### config.mk
export PLATFORM = asap7
export DESIGN_NAME = reg_write_arbiter
export DESIGN_NICKNAME = d
export VERILOG_FILES = /design/src/rtl/reg_write_arbiter.sv
export SDC_FILE = /design/constraint.sdc
export NUM_CORES = 1
export LEC_CHECK = 0
export CORE_ASPECT_RATIO = 1.2
export CORE_UTILIZATION = 60
export CORNER = WC
export DETAILED_ROUTE_END_ITERATION = 8
export DONT_BUFFER_PORTS = 1
export GPL_TIMING_DRIVEN = 0
export PLACE_DENSITY = 0.81
export SYNTH_ARGS = -nofsm -noshare
export SYNTH_HDL_FRONTEND = slang
export SYNTH_SLANG_ARGS = --single-unit
### constraint.sdc
# times in ps, capacitances in fF
create_clock -name clk -period 1070 [get_ports clk]
set_clock_uncertainty 5 [all_clocks]
set_input_delay 107 -clock clk [delete_from_list [all_inputs] [get_ports clk]]
set_output_delay 107 -clock clk [all_outputs]
set_load 1 [all_outputs]
### src/rtl/reg_write_arbiter.sv
// reg_write_arbiter: four requesters share one 8-bit register through a
// round-robin ownership grant. While a requester owns the register, only its
// write lane is accepted. Every ownership is followed by at least one IDLE
// cycle, so consecutive grants are always separated by a gnt = 0 bubble.
//
// Optional build macro REG_ARB_TIMEOUT_EN adds an ownership watchdog. With it,
// an owner that holds req for TIMEOUT_CYCLES owned cycles is forced off the bus
// and timeout pulses for one cycle. Without it, ownership is unbounded and
// timeout is tied low.
//
// state    | meaning
// ---------+--------------------------------------------------------------
// ST_IDLE  | no owner; round-robin search from r_ptr over req each cycle
// ST_OWNED | r_owner holds the register; its wr_en lane loads q
module reg_write_arbiter #(
    parameter int TIMEOUT_CYCLES = 16
) (
    input  logic        clk,
    input  logic        reset,
    input  logic [3:0]  req,
    input  logic [3:0]  wr_en,
    input  logic [31:0] wr_data,
    output logic [3:0]  gnt,
    output logic [1:0]  owner,
    output logic        busy,
    output logic [7:0]  q,
    output logic [7:0]  qn,
    output logic        timeout
);

    typedef enum logic {
        ST_IDLE  = 1'b0,
        ST_OWNED = 1'b1
    } state_t;

    state_t      r_state;
    state_t      w_state_nxt;
    logic [1:0]  r_ptr;
    logic [1:0]  w_ptr_nxt;
    logic [1:0]  r_owner;
    logic [1:0]  w_owner_nxt;
    logic [3:0]  r_gnt;
    logic [3:0]  w_gnt_nxt;
    logic [7:0]  r_q;
    logic [7:0]  w_q_nxt;
    logic [1:0]  w_pick;
    logic        w_pick_vld;
    logic [7:0]  w_owner_byte;
    logic        w_expire;

    if (TIMEOUT_CYCLES < 1) begin : g_bad_timeout
        $error("reg_write_arbiter: TIMEOUT_CYCLES must be at least 1");
    end

    assign w_owner_byte = wr_data[{r_owner, 3'b000} +: 8];

`ifdef REG_ARB_TIMEOUT_EN
    localparam int CNT_W = $clog2(TIMEOUT_CYCLES + 1);

    logic [CNT_W-1:0] r_cnt;
    logic             r_timeout;

    // The counter value during the k-th owned cycle is k-1, so the last
    // permitted cycle is the one that sees TIMEOUT_CYCLES-1.
    assign w_expire = (r_state == ST_OWNED) && req[r_owner] &&
                      (r_cnt == CNT_W'(TIMEOUT_CYCLES - 1));

    // Ownership-length counter (held clear while idle) and release pulse.
    always_ff @(posedge clk) begin
        if (reset) begin
            r_cnt     <= '0;
            r_timeout <= 1'b0;
        end else begin
            r_timeout <= w_expire;
            if (r_state == ST_IDLE) begin
                r_cnt <= '0;
            end else begin
                r_cnt <= r_cnt + 1'b1;
            end
        end
    end

    assign timeout = r_timeout;
`else
    assign w_expire = 1'b0;
    assign timeout  = 1'b0;
`endif

    // Round-robin search: walk ptr+3 down to ptr so the lowest offset wins.
    always_comb begin
        w_pick     = r_ptr;
        w_pick_vld = 1'b0;
        for (int i = 3; i >= 0; i--) begin
            if (req[r_ptr + 2'(i)]) begin
                w_pick     = r_ptr + 2'(i);
                w_pick_vld = 1'b1;
            end
        end
    end

    // Next-state, grant, pointer and register-write decode.
    always_comb begin
        w_state_nxt = r_state;
        w_gnt_nxt   = r_gnt;
        w_owner_nxt = r_owner;
        w_ptr_nxt   = r_ptr;
        w_q_nxt     = r_q;
        case (r_state)
            ST_IDLE: begin
                w_gnt_nxt = 4'b0000;
                if (w_pick_vld) begin
                    w_state_nxt = ST_OWNED;
                    w_gnt_nxt   = 4'b0001 << w_pick;
                    w_owner_nxt = w_pick;
                end
            end
            ST_OWNED: begin
                // A write in the release cycle still lands.
                if (wr_en[r_owner]) begin
                    w_q_nxt = w_owner_byte;
                end
                if (!req[r_owner] || w_expire) begin
                    w_state_nxt = ST_IDLE;
                    w_gnt_nxt   = 4'b0000;
                    w_ptr_nxt   = r_owner + 2'd1;
                end
            end
            default: begin
                w_state_nxt = ST_IDLE;
                w_gnt_nxt   = 4'b0000;
            end
        endcase
    end

    // State and datapath registers; reset overrides everything.
    always_ff @(posedge clk) begin
        if (reset) begin
            r_state <= ST_IDLE;
            r_gnt   <= 4'b0000;
            r_owner <= 2'd0;
            r_ptr   <= 2'd0;
            r_q     <= 8'h00;
        end else begin
            r_state <= w_state_nxt;
            r_gnt   <= w_gnt_nxt;
            r_owner <= w_owner_nxt;
            r_ptr   <= w_ptr_nxt;
            r_q     <= w_q_nxt;
        end
    end

    assign gnt   = r_gnt;
    assign owner = r_owner;
    assign busy  = (r_state == ST_OWNED);
    assign q     = r_q;
    assign qn    = ~r_q;

endmodule

==> impl_metrics.ini, run 1 <==
[floorplan]
die_w_um = 7.284
dieArea_um2 = 60.76
floorplan.initialDensity = 0.6181
core-area_um2 = 32.53
io_pins = 66
die_h_um = 8.341
placementRows = 23

[placement]
preCtsSetupSlack_ps = 644.4
detailed_place_hpwl_um = 307.5
weighted_congestion_at_the_end_of_routability_driven_global_placement = 0.5647
buffer_ports.inserted = 0
placed_instance_area_um2 = 21.45
placed_cells = 227

[yosys]
flops_latches_synth = 17
synth-seq-area-share = 0.2466
synth-warning-count = 1
postSynthAreaPerCell_um2 = 0.1111
synthCells = 181
netlist_area_um2 = 20.11
mappedNetlistNets = 223
netlist-cell-type-count = 24

[sta]
setup_tns_ps = 0
worst_pin_slew_ps = 105.4
finalCriticalPeriod_ps = 430.7
layout_worst_path_cycle_share = 0.4025
grt_setup_unrepaired = no
setup_viol_count_final = 0
hold_viol_final = 0
fin_ws_ps = 639.3
final-max-slew-violation-count = 0
timing.max_slew.rel_slack = 0.6705
max_freq_mhz = 2322

[cells_and_area]
stdcell_area_um2 = 21.74
growth_of_design_area_from_synthesis_to_finish_pct = 8.121
final_cell_mix = INVx1_ASAP7_75t_R, AO21x1_ASAP7_75t_R, AND2x2_ASAP7_75t_R, BUFx2_ASAP7_75t_R, DFFHQNx1_ASAP7_75t_R
fin_cells = 231
antenna_cells_inserted = 0
finish.net_count = 228
layout.filler_cells = 203
drive_above_1_share = 0.4541

[critical_path]
startpoint_type = flip-flop
cp_slowest_stage_delay_ps = 104
r2r.worst_path.cells = 8
cp-end-kind = flip-flop
worst-setup-path-type = flip-flop to flip-flop
rr_endpoint = q[0]
cp.arrival_ps = 473
worstSetupPathDepth = 8
timing.critical_path.buf_inv = 4
regToRegStartpoint = owner[1]
crit_path_max_fanout = 10
critical_path.slowest_cell = DFFHQNx1_ASAP7_75t_R
worstPathRequired_ps = 1112
r2r_slack_ps = 639
timing.critical_path.cells = INVx1 -> OA211x2 -> OR3x1 -> BUFx6f -> BUFx12f -> NAND2x1 -> OA211x2 -> BUFx6f
cpLargestDelayFamily = buffers and inverters
critPathLaunch = owner[1]

[power]
powerDensity_mw_per_mm2 = 2168
post-layout-total-power_w = 0.00004713
max-vdd-ir-drop_uv = 1917
power_leakage_nw = 277.8

[clock_tree]
clk_latency_ps = 63
cts_inserted_buffers = 3
post-cts-setup-buffer-count = 0
clock-root-buffer = BUFx2_ASAP7_75t_R
clk_pin_slew_worst_paths_ps = 44
cts-htree-levels = 1
cts_repair_resize_count = 0
cts.path.max_buffers = 2
cts_tree = built
cts_hold_repair.buffers = 0
clkSinkCount = 17

[grt]
gr-usage-m2 = 0.1473
global_route.usage.total = 0.07211
grt_busiest_layer = M2
global_route.usage.m3 = 0.1357
pin_count_of_the_biggest_net_entering_global_routing = 11
via_count_of_the_first_global_routing_pass = 1396
global_route_wire_length_before_repair_um = 583
groute.layer.m4.usage = 0.04661
grt_overflow_total = 0

[route]
detail_route.wirelength_um = 350
route.antenna.remaining_nets = 0
wire_per_inst_um = 1.515
drt_iter0_markers = 24
first_pass_iters = 2
routed-via-count = 1409
drc = 0
vias_per_cell = 6.100

[hold_path]
worst_min_delay_path_endpoint = r_ptr[0]
hold_path_startpoint = reset
hold-path-cell-count = 2
timing.hold.worst.class = input port to flip-flop

[run]
max_cap_violations = 0

[run_status]
outcome = finished, final reports clean
logic make-up (layout without fill, tap and decap cells):
family / Yosys count / in the layout / synth area share
AOI/OAI and AO/OA: 58 / 58 / 0.3031
and+or+nand+nor: 56 / 56 / 0.2480
buffers and inverters: 48 / 52 / 0.1922
DFF: 17 / 17 / 0.2466
other: 1 / 1 / 0.002175
xor gates and xnor gates: 1 / 1 / 0.007977
worst reg2reg max path, stage delays in order (launching register included):
cell and delay (ps):
DFFHQNx1_ASAP7_75t_R 104, INVx1_ASAP7_75t_R 39, OA211x2_ASAP7_75t_R 66, OR3x1_ASAP7_75t_R 50
BUFx6f_ASAP7_75t_R 36, BUFx12f_ASAP7_75t_R 31, NAND2x1_ASAP7_75t_R 16, OA211x2_ASAP7_75t_R 44
BUFx6f_ASAP7_75t_R 23
cell usage after synthesis (all sizes together):
cell / number / area share
OAI21: 1 / 0.0058
AO22: 2 / 0.013
DFFHQN: 17 / 0.25
INV: 22 / 0.048
OA21: 12 / 0.061
AO21: 22 / 0.096
OR3: 2 / 0.0087
AOI211: 2 / 0.017
XOR2: 1 / 0.0080
OA211: 13 / 0.075
TIELO: 1 / 0.0022
AOI21: 1 / 0.0058
BUF: 26 / 0.14
AND2: 19 / 0.083
AO32: 5 / 0.029
OR2: 9 / 0.039
OR4: 1 / 0.0051
NOR2: 8 / 0.035
AND3: 1 / 0.0044
NOR3: 1 / 0.0080
NAND2: 15 / 0.065
routing by layer:
layer	routed length, um	share of wire
M4	55	0.16
M7	0	0
M3	148	0.42
M6	0	0
M2	126	0.36
M5	20	0.057
worst max-delay path by stage:
stage           end  slack, ps
6_report       q[0]        639
5_1_grt        q[0]        629
4_1_cts        q[0]        639
3_5_place_dp   q[0]        644
3_3_place_gp   q[6]        646
2_1_floorplan  q[0]        667
power breakdown:
group	internal [W]	switching (W)
Combinational	0.0000123	0.00000814
Clock	0.00000296	0.00000425
Sequential	0.0000173	0.00000189
Total	0.0000326	0.0000143
registers in the layout, summed over array words and instances (netlist names):
| signal | count |
|---|---|
| busy | 1 |
| gnt | 4 |
| owner | 2 |
| q | 8 |
| r_ptr | 2 |
final cells by class:
cell class / instances / area [um^2] / share of cell area
tie cells: 1 / 0.04374 / 0.002012
flip-flops and latches: 17 / 4.957 / 0.2280
inverters: 22 / 0.9623 / 0.04427
well taps: 46 / 1.341 / 0.06170
multi-input cells: 115 / 11.24 / 0.5171
clock buffers: 4 / 0.2916 / 0.01341
plain buffers: 26 / 2.901 / 0.1335
metrics by stage:
step,hold WS [ps],utilization
global placement,100.6,0.6593
detailed placement,103.4,0.6593
floorplan,93.94,-
CTS,66.18,0.6683
global route,64.49,0.6683
finish,67.88,0.6683
(Power assumes the default switching activity.)
==> run 2: changes to the inputs <==
--- a/config.mk
+++ b/config.mk
@@ -6,12 +6,12 @@
 export NUM_CORES = 1
 export LEC_CHECK = 0
 export CORE_ASPECT_RATIO = 1.2
-export CORE_UTILIZATION = 60
+export CORE_UTILIZATION = 56
 export CORNER = WC
 export DETAILED_ROUTE_END_ITERATION = 8
 export DONT_BUFFER_PORTS = 1
 export GPL_TIMING_DRIVEN = 0
-export PLACE_DENSITY = 0.81
+export PLACE_DENSITY = 0.8
 export SYNTH_ARGS = -nofsm -noshare
 export SYNTH_HDL_FRONTEND = slang
 export SYNTH_SLANG_ARGS = --single-unit
==> constraint.sdc (replaced) <==
# times in ps, capacitances in fF
create_clock -name clk -period 390 [get_ports clk]
set_clock_uncertainty 5 [all_clocks]
set_input_delay 39 -clock clk [delete_from_list [all_inputs] [get_ports clk]]
set_output_delay 39 -clock clk [all_outputs]
set_load 1 [all_outputs]
==> run 2 against run 1 <==
Effect of this change:
- the run now ends with setup timing unresolved
- hold slack worse by 47 ps
- clock power grew to 2.8 times the previous value
- sequential power grew to 2.7 times the previous value
- maximum frequency is 10% higher
- critical path type unchanged
==> impl_metrics.ini, run 2 (synthesis gave the netlist of run 1 again) <==
[run_status]
outcome = finished, violations left
violations_in_the_final_reports = setup timing

[placement]
placed_instance_area_um2 = 21.52
placed_cells = 229
preCtsSetupSlack_ps = -22.36
buffer_ports.inserted = 0
detailed_place_hpwl_um = 326.8
weighted_congestion_at_the_end_of_routability_driven_global_placement = 0.5266

[route]
m3RoutedLength_um = 173
first_pass_iters = 2
wire_per_inst_um = 1.634
drc = 0
vias_per_cell = 6.234
routed-via-count = 1465
detail_route.wirelength_um = 384
m4_length_um = 43
m2Wirelength_um = 134
drt_iter0_markers = 32
route.antenna.remaining_nets = 0

[cells_and_area]
finish.net_count = 230
growth_of_design_area_from_synthesis_to_finish_pct = 8.556
stdcell_area_um2 = 21.83
max_reg_flops = 8
final_cell_mix = AO21x1_ASAP7_75t_R, INVx1_ASAP7_75t_R, AND2x2_ASAP7_75t_R, DFFHQNx1_ASAP7_75t_R, BUFx2_ASAP7_75t_R
antenna_cells_inserted = 0
final_common_cell = AO21x1_ASAP7_75t_R
fin_cells = 235
drive_above_1_share = 0.4652

[sta]
fin_ws_ps = -1.104
max_freq_mhz = 2557
timing.max_slew.rel_slack = 0.7011
hold_slack_ps = 20.88
layout_worst_path_cycle_share = 1.003
setup_viol_count_final = 3
grt_setup_unrepaired = yes
setup_tns_ps = -1.523
finalCriticalPeriod_ps = 391.1
final-max-slew-violation-count = 0
hold_viol_final = 0
worst_pin_slew_ps = 95.66

[hold_path]
hold-path-cell-count = 3
timing.hold.worst.class = input port to flip-flop

[clock_tree]
cts.path.max_buffers = 2
clk_pin_slew_worst_paths_ps = 44
clkSinkCount = 17
clk_latency_ps = 63
cts_inserted_buffers = 3
cts_tree = built
cts-htree-levels = 1
clock-root-buffer = BUFx2_ASAP7_75t_R

[grt]
global_route.usage.total = 0.07284
pin_count_of_the_biggest_net_entering_global_routing = 11
via_count_of_the_first_global_routing_pass = 1486
global_route_wire_length_before_repair_um = 632
grt_overflow_total = 0

[critical_path]
timing.critical_path.buf_inv = 4
worst-setup-path-type = flip-flop to flip-flop
cp_slowest_stage_delay_ps = 90
rr_endpoint = gnt[0]
cp.arrival_ps = 432
critPathLaunch = owner[0]
crit_path_max_fanout = 8
worstSetupPathDepth = 8
critical_path.slowest_cell = DFFHQNx1_ASAP7_75t_R
startpoint_type = flip-flop
regToRegStartpoint = owner[0]
r2r.worst_path.cells = 8
r2r_slack_ps = -1
cp-end-kind = flip-flop
worstSetupEndpoint = gnt[0]
timing.critical_path.cells = BUFx6f -> BUFx6f -> NAND2x1 -> OA211x2 -> AOI211x1 -> BUFx3 -> AO32x1 -> BUFx3
cpLargestDelayFamily = compound AO/OA/AOI/OAI gates
worstPathRequired_ps = 431

[run]
max_cap_violations = 0

[power]
power_leakage_nw = 271.4
max-vdd-ir-drop_uv = 3176
powerDensity_mw_per_mm2 = 5906

[floorplan]
die_w_um = 7.469
die_h_um = 8.563
core-area_um2 = 34.99
io_pins = 66
floorplan.initialDensity = 0.5746
dieArea_um2 = 63.96
placementRows = 24
[run 2: how the worst min path moves through the flow]
stage	startpoint	endpoint	slack, ps
after floorplan	reset	r_ptr[0]	69
after global placement	reset	r_ptr[0]	74
after detailed placement	reset	r_ptr[0]	75
after CTS	reset	r_ptr[0]	21
after global routing	reset	r_ptr[0]	20
final	reset	r_ptr[0]	21
[run 2: repair_timing]
action,CTS,global route
endpoints found under the setup margin,12,11
gates resized for setup,5,4
pin swaps,4,4
endpoints found under the hold margin,1,0
gates cloned,1,0
setup buffers,5,0
hold buffers,1,0
[run 2: through the flow]
stage	total power (W)	util
global route	0.0001336	0.6238
detailed placement	0.0001113	0.6150
CTS	0.0001305	0.6304
floorplan	0.0001064	-
finish	0.0001289	0.6238
global placement	0.0001104	0.6150
[run 2: power breakdown]
group	total [W]	internal, W	switching [W]
sequential	0.0000529	0.0000476	0.00000524
clock	0.0000199	0.00000812	0.0000118
combinational	0.0000562	0.0000333	0.0000226
total	0.000129	0.0000890	0.0000396
[run 2: final cells by class]
cell class,count,area [um^2]
Timing Repair Buffer,7,0.6707
Buffer,21,2.245
Clock buffer,4,0.2916
Multi-Input combinational cell,115,11.24
Tap cell,48,1.400
Tie cell,1,0.04374
Inverter,22,0.9769
Sequential cell,17,4.957
Fill cell,215,13.17
[run 2: worst min-delay path: cells and delay by family]
kind	cells	cell delay (ps)
AOI/OAI and AO/OA	1	12
buffers and inverters	2	64
[run 2: per-layer routing]
metal	vias up	share of wire	global-route usage
M3	103	0.45	0.1425
M4	35	0.11	0.03036
M1	595	-	-
M5	0	0.086	0.04130
M7	-	0	0
M6	0	0	0
M2	732	0.35	0.1419
==> run 3: changes to the inputs <==
--- a/config.mk
+++ b/config.mk
@@ -5,13 +5,15 @@
 export SDC_FILE = /design/constraint.sdc
 export NUM_CORES = 1
 export LEC_CHECK = 0
+export ABC_AREA = 1
 export CORE_ASPECT_RATIO = 1.2
-export CORE_UTILIZATION = 56
+export CORE_MARGIN = 1
+export CORE_UTILIZATION = 57
 export CORNER = WC
 export DETAILED_ROUTE_END_ITERATION = 8
 export DONT_BUFFER_PORTS = 1
 export GPL_TIMING_DRIVEN = 0
-export PLACE_DENSITY = 0.8
+export PLACE_DENSITY = 0.81
 export SYNTH_ARGS = -nofsm -noshare
 export SYNTH_HDL_FRONTEND = slang
 export SYNTH_SLANG_ARGS = --single-unit
==> run 3 against run 2 <==
Effect of this change:
- the flow still finishes with violations (setup timing)
- synthesized area up 5.4%
- routed wire length up 10%
- critical endpoint is now owner[1]
- non-clock buffer count down 11
- critical path type unchanged
- clock-buffer cell count unchanged
- core utilization up 4.1 points
- largest cell class unchanged
- cell count up 6.0%
==> impl_metrics.ini, run 3 <==
[run_status]
outcome = finished, violations left
violations_in_the_final_reports = setup timing

[clock_tree]
clkSinkCount = 17
clk_pin_slew_worst_paths_ps = 43
clock-root-buffer = BUFx2_ASAP7_75t_R
cts.path.max_buffers = 2
clk_latency_ps = 64
cts_tree = built
cts_inserted_buffers = 3
cts-htree-levels = 1

[sta]
grt_setup_unrepaired = yes
max_freq_mhz = 2479
hold_viol_final = 0
worst_pin_slew_ps = 102.6
finalCriticalPeriod_ps = 403.4
timing.max_slew.rel_slack = 0.6793
setup_viol_count_final = 6
final-max-slew-violation-count = 0
fin_ws_ps = -13.41
layout_worst_path_cycle_share = 1.034

[grt]
global_route_wire_length_before_repair_um = 719
via_count_of_the_first_global_routing_pass = 1609
global_route.usage.total = 0.08175
pin_count_of_the_biggest_net_entering_global_routing = 11
grt_overflow_total = 0

[cells_and_area]
final_common_cell = OA21x2_ASAP7_75t_R
max_reg_flops = 8
antenna_cells_inserted = 0
growth_of_design_area_from_synthesis_to_finish_pct = 11.97
drive_above_1_share = 0.4925
final_cell_mix = OA21x2_ASAP7_75t_R, INVx1_ASAP7_75t_R, DFFHQNx1_ASAP7_75t_R, BUFx2_ASAP7_75t_R, AND2x2_ASAP7_75t_R
ff_latch_area_um2 = 4.957
stdcell_area_um2 = 23.72
final_util = 0.6646
layout.filler_cells = 208
finish.net_count = 244
multiInputGateArea_um2 = 14.10

[yosys]
synth-seq-area-share = 0.2340
synth_top_area_frac = 0.2340
synth_area_leaders = DFFHQNx1_ASAP7_75t_R, OA21x2_ASAP7_75t_R, OAI21x1_ASAP7_75t_R, AND2x2_ASAP7_75t_R, INVx1_ASAP7_75t_R
netlist_area_um2 = 21.19
synth_most_common_cell = OA21x2_ASAP7_75t_R
top_cell_type_by_total_area_after_synthesis = DFFHQNx1_ASAP7_75t_R
synth-warning-count = 1
mappedNetlistNets = 232
postSynthAreaPerCell_um2 = 0.1115
synth_commonest_cells = OA21x2_ASAP7_75t_R, INVx1_ASAP7_75t_R, DFFHQNx1_ASAP7_75t_R, AND2x2_ASAP7_75t_R, OAI21x1_ASAP7_75t_R
flops_latches_synth = 17
synth-main-ff-cell = DFFHQNx1_ASAP7_75t_R
netlist-cell-type-count = 24
async_flop_share = 0
synthCells = 190

[power]
power.share.combinational = 0.618
pwr-share-seq = 0.289
netSwitchingPower_w = 0.00008749
max-vdd-ir-drop_uv = 4135
power_frac_clock = 0.093
power.internal_w = 0.0001281
power_leakage_nw = 267.8
powerDensity_mw_per_mm2 = 9099
switching_share = 0.4053

[route]
m4_length_um = 54
m2Wirelength_um = 152
m3RoutedLength_um = 182
wire_per_inst_um = 1.699
first_pass_iters = 2
vias_per_cell = 6.353
routed-via-count = 1582
route.antenna.remaining_nets = 0
drt_iter0_markers = 4
drc = 0
detail_route.wirelength_um = 423

[placement]
placed_instance_area_um2 = 22.58
weighted_congestion_at_the_end_of_routability_driven_global_placement = 0.5456
detailed_place_hpwl_um = 355.6
buffer_ports.inserted = 0

[critical_path]
crit_path_max_fanout = 8
cp.arrival_ps = 445
worstPathRequired_ps = 431
regToRegStartpoint = r_ptr[0]
worst-setup-path-type = flip-flop to flip-flop
cp-end-kind = flip-flop
critPathLaunch = r_ptr[0]
startpoint_type = flip-flop

[hold_path]
hold_path_startpoint = reset
timing.hold.worst.class = input port to flip-flop

[run]
max_cap_violations = 0

[floorplan]
core-area_um2 = 35.69
dieArea_um2 = 65.65
placementRows = 24
die_w_um = 7.565
die_h_um = 8.678
floorplan.initialDensity = 0.5936
io_pins = 66
run 3: changes by cell type after synthesis, moves of 6 or more:
cell / delta
AO21x1_ASAP7_75t_R: -11
BUFx6f_ASAP7_75t_R: -11
AO22x1_ASAP7_75t_R: +6
OAI21x1_ASAP7_75t_R: +12
OA211x2_ASAP7_75t_R: -13
AOI21x1_ASAP7_75t_R: +7
OA21x2_ASAP7_75t_R: +21
run 3: timing repair:
| item | CTS | global route |
|---|---|---|
| endpoints found under the hold margin | 5 | 0 |
| setup buffers | 6 | 0 |
| resized for setup | 9 | 1 |
| pin swaps | 17 | 5 |
| hold buffers | 1 | 0 |
| setup endpoints to repair | 15 | 14 |
run 3: metal layers:
| metal | GRT usage | share of wire |
|---|---|---|
| M7 | 0 | 0 |
| M6 | 0 | 0 |
| M5 | 0.03933 | 0.078 |
| M4 | 0.04050 | 0.13 |
| M3 | 0.1536 | 0.43 |
| M2 | 0.1672 | 0.36 |
run 3: kinds of logic after synthesis:
group	after synthesis	share of synthesized area
AOI/OAI and AO/OA	76	0.3895
xor gates and xnor gates	2	0.01514
buffers and inverters	40	0.1074
DFF	17	0.2340
other	1	0.002065
and+or+nand+nor	54	0.2519
run 3: path summary, 6_finish.rpt:
path,cells after the start,slack (ps),end
worst min-delay path,3,18,gnt[0]
worst max register to register,7,-13,owner[1]
worst max-delay path,7,-13,owner[1]
worst min register to register,3,103,gnt[3]
run 3: metrics by stage:
stage	hold slack [ps]	cells	total power [W]	setup TNS, ps	worst slack [ps]
floorplan	65.49	190	0.0001797	-2.908	-2.908
global placement	68.95	238	0.0001893	-212.3	-19.81
detailed placement	70.40	238	0.0001915	-287.1	-26.98
CTS	18.23	249	0.0002164	-66.02	-15.75
global route	17.76	249	0.0002253	-214.5	-34.61
finish	17.66	249	0.0002158	-54.73	-13.41
run 3: power groups by stage:
stage | Clock (W) | Sequential (W) | Combinational (W)
2_1_floorplan | 0 | 0.0000639 | 0.000116
3_3_place_gp | 0 | 0.0000650 | 0.000124
3_5_place_dp | 0 | 0.0000649 | 0.000127
4_1_cts | 0.0000200 | 0.0000625 | 0.000134
5_1_grt | 0.0000213 | 0.0000631 | 0.000141
6_report | 0.0000200 | 0.0000624 | 0.000133
run 3: critical path, cell delays in order, from the launching register on:
cell and delay (ps):
DFFHQNx1_ASAP7_75t_R 100, BUFx12_ASAP7_75t_R 56, OAI21x1_ASAP7_75t_R 47, NOR2x2_ASAP7_75t_R 40, AO21x2_ASAP7_75t_R 56, INVx2_ASAP7_75t_R 17, OA21x2_ASAP7_75t_R 31, OA21x2_ASAP7_75t_R 31
run 3: area by class of cell:
| type | instances | area share |
|---|---|---|
| well taps | 48 | 0.05900 |
| tie cells | 1 | 0.001844 |
| multi-input cells | 132 | 0.5943 |
| plain buffers | 10 | 0.03811 |
| clock buffers | 4 | 0.01229 |
| inverters | 30 | 0.05962 |
| repair buffers | 7 | 0.02581 |
| flip-flops and latches | 17 | 0.2090 |
